<file path="src/rtl/core_pkg.sv">
// Shared RV32I core encodings: opcodes, datapath selects and
// the multicycle control state set.
package core_pkg;

  typedef enum logic [6:0] {
    OPC_LOAD   = 7'b0000011,
    OPC_STORE  = 7'b0100011,
    OPC_OP     = 7'b0110011,
    OPC_OP_IMM = 7'b0010011,
    OPC_BRANCH = 7'b1100011,
    OPC_JAL    = 7'b1101111,
    OPC_JALR   = 7'b1100111,
    OPC_LUI    = 7'b0110111,
    OPC_AUIPC  = 7'b0010111,
    OPC_SYSTEM = 7'b1110011
  } opcode_e;

  typedef enum logic {
    ADD_OP = 1'b0,
    ALU_OP = 1'b1
  } aluctrl_e;

  typedef enum logic [1:0] {
    SRCA_PC    = 2'd0,
    SRCA_OLDPC = 2'd1,
    SRCA_RS1   = 2'd2,
    SRCA_ZERO  = 2'd3
  } srca_e;

  typedef enum logic [1:0] {
    SRCB_RS2  = 2'd0,
    SRCB_IMM  = 2'd1,
    SRCB_FOUR = 2'd2
  } srcb_e;

  typedef enum logic [1:0] {
    RES_ALUOUT    = 2'd0,
    RES_DATA      = 2'd1,
    RES_ALURESULT = 2'd2
  } result_e;

  typedef enum logic {
    ADR_PC     = 1'b0,
    ADR_RESULT = 1'b1
  } adr_e;

  typedef enum logic [3:0] {
    S_FETCH,
    S_DECODE,
    S_MEMADR,
    S_MEMREAD,
    S_MEMWB,
    S_MEMWRITE,
    S_EXECR,
    S_EXECI,
    S_ALUWB,
    S_BRANCH,
    S_JAL,
    S_JALR,
    S_LINK,
    S_LUI,
    S_AUIPC,
    S_TRAP
  } state_e;

endpackage

</file>
<file path="src/rtl/control_fsm_if.sv">
// Memory request handshake between the control FSM and memory.
interface control_fsm_if;
  logic memRead;
  logic memWrite;
  logic memReady;

  modport master (
    output memRead,
    output memWrite,
    input  memReady
  );

  modport slave (
    input  memRead,
    input  memWrite,
    output memReady
  );
endinterface

</file>
<file path="src/rtl/branch_cond.sv">
// Branch condition decode: func3 plus comparator flags to taken,
// with the two unassigned func3 codes flagged illegal.
module branch_cond (
  input  logic [2:0] i_func3,
  input  logic       i_eq,
  input  logic       i_lt,
  input  logic       i_ltu,
  output logic       o_taken,
  output logic       o_illegal
);

  always_comb begin
    o_taken   = 1'b0;
    o_illegal = 1'b0;
    unique case (i_func3)
      3'b000:  o_taken = i_eq;
      3'b001:  o_taken = ~i_eq;
      3'b100:  o_taken = i_lt;
      3'b101:  o_taken = ~i_lt;
      3'b110:  o_taken = i_ltu;
      3'b111:  o_taken = ~i_ltu;
      default: o_illegal = 1'b1;
    endcase
  end

endmodule

</file>
<file path="src/rtl/control_fsm.sv">
// Multicycle RV32I control: fetch/decode/execute/mem/writeback
// sequencing, datapath selects and memory handshake.
module control_fsm
  import core_pkg::*;
(
  input  logic              clk,
  input  logic              rst_n,
  input  logic [6:0]        opcode,
  input  logic [2:0]        func3,
  input  logic              eq,
  input  logic              lt,
  input  logic              ltu,
  control_fsm_if.master     mem,
  output logic              adrSrc,
  output logic              irWrite,
  output logic              pcWrite,
  output logic              regWrite,
  output logic [1:0]        aluSrcA,
  output logic [1:0]        aluSrcB,
  output logic [1:0]        resultSrc,
  output logic              aluCtrl,
  output logic              retire,
  output logic              trap
);

  state_e r_state;
  state_e w_next;
  logic   w_taken;
  logic   w_illegal;

  branch_cond u_branch_cond (
    .i_func3   (func3),
    .i_eq      (eq),
    .i_lt      (lt),
    .i_ltu     (ltu),
    .o_taken   (w_taken),
    .o_illegal (w_illegal)
  );

  always_ff @(posedge clk or negedge rst_n) begin
    if (!rst_n) r_state <= S_FETCH;
    else        r_state <= w_next;
  end

  always_comb begin
    w_next       = r_state;
    mem.memRead  = 1'b0;
    mem.memWrite = 1'b0;
    adrSrc       = ADR_PC;
    irWrite      = 1'b0;
    pcWrite      = 1'b0;
    regWrite     = 1'b0;
    aluSrcA      = SRCA_PC;
    aluSrcB      = SRCB_RS2;
    resultSrc    = RES_ALUOUT;
    aluCtrl      = ADD_OP;
    retire       = 1'b0;
    trap         = 1'b0;
    unique case (r_state)
      S_FETCH: begin
        mem.memRead = 1'b1;
        aluSrcB     = SRCB_FOUR;
        resultSrc   = RES_ALURESULT;
        irWrite     = mem.memReady;
        pcWrite     = mem.memReady;
        if (mem.memReady) w_next = S_DECODE;
      end
      S_DECODE: begin
        aluSrcA = SRCA_OLDPC;
        aluSrcB = SRCB_IMM;
        unique case (opcode)
          OPC_LOAD,
          OPC_STORE:  w_next = S_MEMADR;
          OPC_OP:     w_next = S_EXECR;
          OPC_OP_IMM: w_next = S_EXECI;
          OPC_BRANCH: w_next = S_BRANCH;
          OPC_JAL:    w_next = S_JAL;
          OPC_JALR:   w_next = S_JALR;
          OPC_LUI:    w_next = S_LUI;
          OPC_AUIPC:  w_next = S_AUIPC;
          default:    w_next = S_TRAP;
        endcase
      end
      S_MEMADR: begin
        aluSrcA = SRCA_RS1;
        aluSrcB = SRCB_IMM;
        w_next  = (opcode == OPC_LOAD) ? S_MEMREAD : S_MEMWRITE;
      end
      S_MEMREAD: begin
        mem.memRead = 1'b1;
        adrSrc      = ADR_RESULT;
        if (mem.memReady) w_next = S_MEMWB;
      end
      S_MEMWB: begin
        resultSrc = RES_DATA;
        regWrite  = 1'b1;
        retire    = 1'b1;
        w_next    = S_FETCH;
      end
      S_MEMWRITE: begin
        mem.memWrite = 1'b1;
        adrSrc       = ADR_RESULT;
        retire       = mem.memReady;
        if (mem.memReady) w_next = S_FETCH;
      end
      S_EXECR: begin
        aluSrcA = SRCA_RS1;
        aluCtrl = ALU_OP;
        w_next  = S_ALUWB;
      end
      S_EXECI: begin
        aluSrcA = SRCA_RS1;
        aluSrcB = SRCB_IMM;
        aluCtrl = ALU_OP;
        w_next  = S_ALUWB;
      end
      S_ALUWB: begin
        regWrite = 1'b1;
        retire   = 1'b1;
        w_next   = S_FETCH;
      end
      S_BRANCH: begin
        pcWrite = w_taken & ~w_illegal;
        retire  = ~w_illegal;
        w_next  = w_illegal ? S_TRAP : S_FETCH;
      end
      S_JAL: begin
        aluSrcA = SRCA_OLDPC;
        aluSrcB = SRCB_FOUR;
        pcWrite = 1'b1;
        w_next  = S_ALUWB;
      end
      S_JALR: begin
        aluSrcA   = SRCA_RS1;
        aluSrcB   = SRCB_IMM;
        resultSrc = RES_ALURESULT;
        pcWrite   = 1'b1;
        w_next    = S_LINK;
      end
      S_LINK: begin
        aluSrcA = SRCA_OLDPC;
        aluSrcB = SRCB_FOUR;
        w_next  = S_ALUWB;
      end
      S_LUI: begin
        aluSrcA = SRCA_ZERO;
        aluSrcB = SRCB_IMM;
        w_next  = S_ALUWB;
      end
      S_AUIPC: begin
        aluSrcA = SRCA_OLDPC;
        aluSrcB = SRCB_IMM;
        w_next  = S_ALUWB;
      end
      S_TRAP: begin
        trap   = 1'b1;
        w_next = S_TRAP;
      end
      default: w_next = S_FETCH;
    endcase
  end

endmodule

</file>
<file path="src/flat_wrapper.sv">
// flat-port wrapper written by rule: the top's interface ports become plain ports
module control_fsm_flat import core_pkg::*;
  (clk, rst_n, opcode, func3, eq, lt, ltu, adrSrc, irWrite, pcWrite, regWrite, aluSrcA, aluSrcB, resultSrc, aluCtrl, retire, trap, mem_memRead, mem_memWrite, mem_memReady);
  control_fsm_if mem_i ();
  input  logic clk;
  input  logic rst_n;
  input  logic [6:0] opcode;
  input  logic [2:0] func3;
  input  logic eq;
  input  logic lt;
  input  logic ltu;
  output logic adrSrc;
  output logic irWrite;
  output logic pcWrite;
  output logic regWrite;
  output logic [1:0] aluSrcA;
  output logic [1:0] aluSrcB;
  output logic [1:0] resultSrc;
  output logic aluCtrl;
  output logic retire;
  output logic trap;
  output wire logic [$bits(mem_i.memRead)-1:0] mem_memRead;
  output wire logic [$bits(mem_i.memWrite)-1:0] mem_memWrite;
  input wire logic [$bits(mem_i.memReady)-1:0] mem_memReady;
  assign mem_memRead = mem_i.memRead;
  assign mem_memWrite = mem_i.memWrite;
  assign mem_i.memReady = mem_memReady;
  control_fsm u_core (.clk(clk), .rst_n(rst_n), .opcode(opcode), .func3(func3), .eq(eq), .lt(lt), .ltu(ltu), .mem(mem_i), .adrSrc(adrSrc), .irWrite(irWrite), .pcWrite(pcWrite), .regWrite(regWrite), .aluSrcA(aluSrcA), .aluSrcB(aluSrcB), .resultSrc(resultSrc), .aluCtrl(aluCtrl), .retire(retire), .trap(trap));
endmodule
</file>
<file path="config.mk">
export PLATFORM = asap7
export DESIGN_NAME = control_fsm_flat
export DESIGN_NICKNAME = d
export VERILOG_FILES = /design/src/rtl/core_pkg.sv /design/src/rtl/control_fsm_if.sv /design/src/rtl/branch_cond.sv /design/src/rtl/control_fsm.sv /design/src/flat_wrapper.sv
export SDC_FILE = /design/constraint.sdc
export NUM_CORES = 1
export LEC_CHECK = 0
export BUFFER_PORTS_ARGS = -buffer_cell BUFx2_ASAP7_75t_R
export CAP_MARGIN = 20
export CORE_AREA = 2.5 2.5 9.4 9.6
export CORNER = BC
export DETAILED_ROUTE_END_ITERATION = 10
export DIE_AREA = 0 0 11.9 12.1
export PLACE_DENSITY_LB_ADDON = 0.3
export SLEW_MARGIN = 25
export SYNTH_ARGS = -nofsm -noshare
export SYNTH_HDL_FRONTEND = slang
export SYNTH_SLANG_ARGS = --single-unit
</file>
<file path="constraint.sdc">
# times in ps, capacitances in fF
create_clock -name clk -period 270 [get_ports clk]
set_clock_uncertainty 15 [all_clocks]
set_input_delay 40.5 -clock clk [delete_from_list [all_inputs] [get_ports clk]]
set_output_delay 40.5 -clock clk [all_outputs]
set_load 1 [all_outputs]
</file>
==> results.md <==
* Crit path buf inv count at 2
* Vias at 1,097
* WL/cell at 1.653 um
* Relative slew slack at 85.64%
* Combinational Power Share at 82.7%
* Fin crit period at 242.3 ps
* DRC Markers at 0
* Global placer's final weighted congestion at 0.5062
* Drt total wl at 319 um
* Worst r2r src: u_core.r_state[0]
* Mean post-synth cell area at 0.1051 sq um
* Post-Synthesis Cells at 107
* CTS Hold Bufs at 1
* # diodes at 0
* Clock-pin slew on the worst setup and hold paths at 7 ps
* Max frequency at 4128 MHz
* Max reg flops at 4
* Lkg Pwr at 8.830 nW
* Max VDD drop at 3.474 mV
* Storage element area at 1.516 sq um
* Max Slew Vio Count at 0
* Max stage delay on crit path at 57 ps
* Yosys warns at 1
* Yosys cell types at 27
* Clock sink count at 4
* Max-Cap Viols at 0
* Filler instances at 249
* Core box area at 46.29 sq um
* Mapped Area at 11.24 sq um
* Initial drt markers at 28
* Remaining global-route overflow at 0
* TritonCTS Buffers at 3
* CTS H-tree lvls at 1
* Io pins at 31
* R2R Setup Slk at 66 ps
* First-pass GRT wire length at 506 um
* Most flops, register: u_core.r_state
* Starting Density at 24.28%
* Nets at 161
* Worst R2R End: u_core.r_state[2]
* Share of post-route cells with drive strength above 1 at 47.55%
* Post-synthesis adder-cell area fraction at 1.167%
* Vias per inst at 5.684
* CP max stage cell: DFFASRHQNx1
* Internal power at 245.5 uW
* Area of the multi-input gates at 8.529 sq um
* Root Buffer: BUFx2
* Net Sw Frac at 43.06%
* Net switching power at 185.6 uW
* Full die area at 144.0 sq um
* Clock latency on the worst-skew pair at 25 ps
* Hold Violations, Final at 0
* DPL Wire Length at 276.8 um
* Status: completed
* Worst Tran Pin Value at 45.95 ps
* Compound-Gate Fraction of Synth Area at 28.02%
* DIE HEIGHT at 12.10 um
* Largest family of logic cells by synthesized area: simple AND/OR/NAND/NOR gates
* Worst path top cell family by delay: flip-flops
* Post-CTS resize count at 0
* FP Rows at 25
* Synth Register Bits at 4
* Seq pwr share at 11.9%
* Synth top area cells: DFFASRHQNx1 13%, AND2x2 9.3%, AND3x1 9.3%, AO21x1 7.0%, XNOR2x2 5.7%
* Total track usage at 2.672%
* Worst-path maximum fanout at 8
* RSZ-0062 raised after global routing: no
* Clock share of power at 5.4%
* Crit path arrival time at 187 ps
* Critical path required time at 215 ps
* XOR/XNOR Fraction of Synth Area at 7.134%
* CP endpoint kind: primary output
* Synth top area share at 13.49%
* Cell taking the most area after synthesis: DFFASRHQNx1
* Biggest regs: u_core.r_state: 4 flops
* Pwr/cell area at 28,350 nW/um^2
* Crit-path cells: INVx1 -> AND2x2 -> OR2x2 -> AND3x1 -> AO221x1 -> BUFx2
* Reg2Reg Depth at 6
* Layout area overhead at 35.28%
* Vias in the first global route at 1,039
* Tcrit/Tclk final at 89.73%
* CP Class: reg2out
* Post-CTS setup buffers at 0
* Simple logic cell fraction of the synthesized area at 39.56%
* Setup-failing EPs final at 0
* Die width at 11.90 um
* Min-Delay Path Class: in2async
* Critical Path Source Type: register
* Total Negative Setup Slacks at 0 ps
* Seq/Total Area, Yosys at 13.49%
* CTS tree: built
* Largest net degree at the start of global routing at 19
* CTS Buffer Depth at 2
* Post-route ant nets at 0
* Drt first pass iters at 4
* Fin util at 32.85%
* PortBufs at 30
kinds of logic after synthesis:
group | after synthesis
compound gates | 27
xor+xnor | 5
fa+ha+maj | 1
buf+inv | 20
flops | 4
other cells | 1
simple gates | 49
cell type report:
| cell class | instances | area share (%) |
|---|---|---|
| multi-input cells | 82 | 56.09 |
| repair buffers | 36 | 17.74 |
| flip-flops and latches | 4 | 9.971 |
| well taps | 50 | 9.588 |
| inverters | 14 | 4.027 |
| clock buffers | 3 | 1.438 |
| tie cells | 4 | 1.151 |
per-layer routing:
metal	vias to the layer above	global-route usage, %	wire length [um]
M3	72	4.724	139
M6	0	0	0
M7	-	0	0
M5	0	1.227	9
M4	14	1.246	38
M2	562	5.882	131
M1	449	-	-
cell usage in the layout (no fill, tap or decap):
cell	netlist	layout
AND2x2	12	12
AND3x1	12	12
AND4x1	5	5
AO21x1	9	9
AO221x1	3	3
AO222x2	1	1
AO22x1	1	1
AOI221x1	1	1
BUFx2	3	34
BUFx3	2	5
DFFASRHQNx1	4	4
INVx1	14	14
MAJx2	1	1
NAND2x1	6	6
NOR2x1	4	4
OA211x2	3	3
OA21x2	3	3
OA22x2	2	2
OAI21x1	4	4
OR2x2	2	2
OR3x1	4	4
OR4x1	2	2
OR5x1	2	2
TIEHIx1	1	4
XNOR2x2	4	4
XOR2x2	1	1
worst max-delay path by stage:
| stage | slack, ps | depth (start not counted) | endpoint | startpoint |
|---|---|---|---|---|
| detailed placement | 55 | 6 | retire | u_core.r_state[2] |
| finish | 28 | 6 | retire | u_core.r_state[2] |
| CTS | 27 | 6 | retire | u_core.r_state[2] |
| floorplan | 74 | 5 | retire | u_core.r_state[3] |
| global route | 22 | 6 | retire | u_core.r_state[2] |
| global placement | 58 | 6 | retire | u_core.r_state[2] |
synth_stat cells, drive strengths merged:
cell,count
NAND2,6
OA22,2
INV,14
AO222,1
OAI21,4
XOR2,1
AO21,9
AOI221,1
AND2,12
AND4,5
XNOR2,4
OR5,2
DFFASRHQN,4
OR4,2
AO221,3
OA21,3
AO22,1
AND3,12
OR3,4
BUF,6
TIEHI,1
NOR2,4
MAJ,1
OA211,3
OR2,2
per-stage QoR:
step	setup WS, ps	std cells	hold slack, ps	area [sq um]	power, mW
finish	27.72	193	5.595	15.21	0.4311
global route	21.98	193	5.205	15.21	0.4533
CTS	26.95	193	5.785	15.21	0.4364
detailed placement	54.96	189	23.13	14.92	0.4116
global placement	57.51	189	23.38	14.92	0.4115
floorplan	73.58	110	8.597	11.37	0.3227
power by group through the flow:
stage                     Clock (mW)  Sequential [mW]  Combinational (mW)
after floorplan                    0           0.0466               0.276
after global placement             0           0.0520               0.359
after detailed placement           0           0.0519               0.360
after CTS                     0.0236           0.0517               0.361
after global routing          0.0249           0.0526               0.376
final                         0.0233           0.0514               0.356
Note: power is estimated with default switching activity, not from simulation.
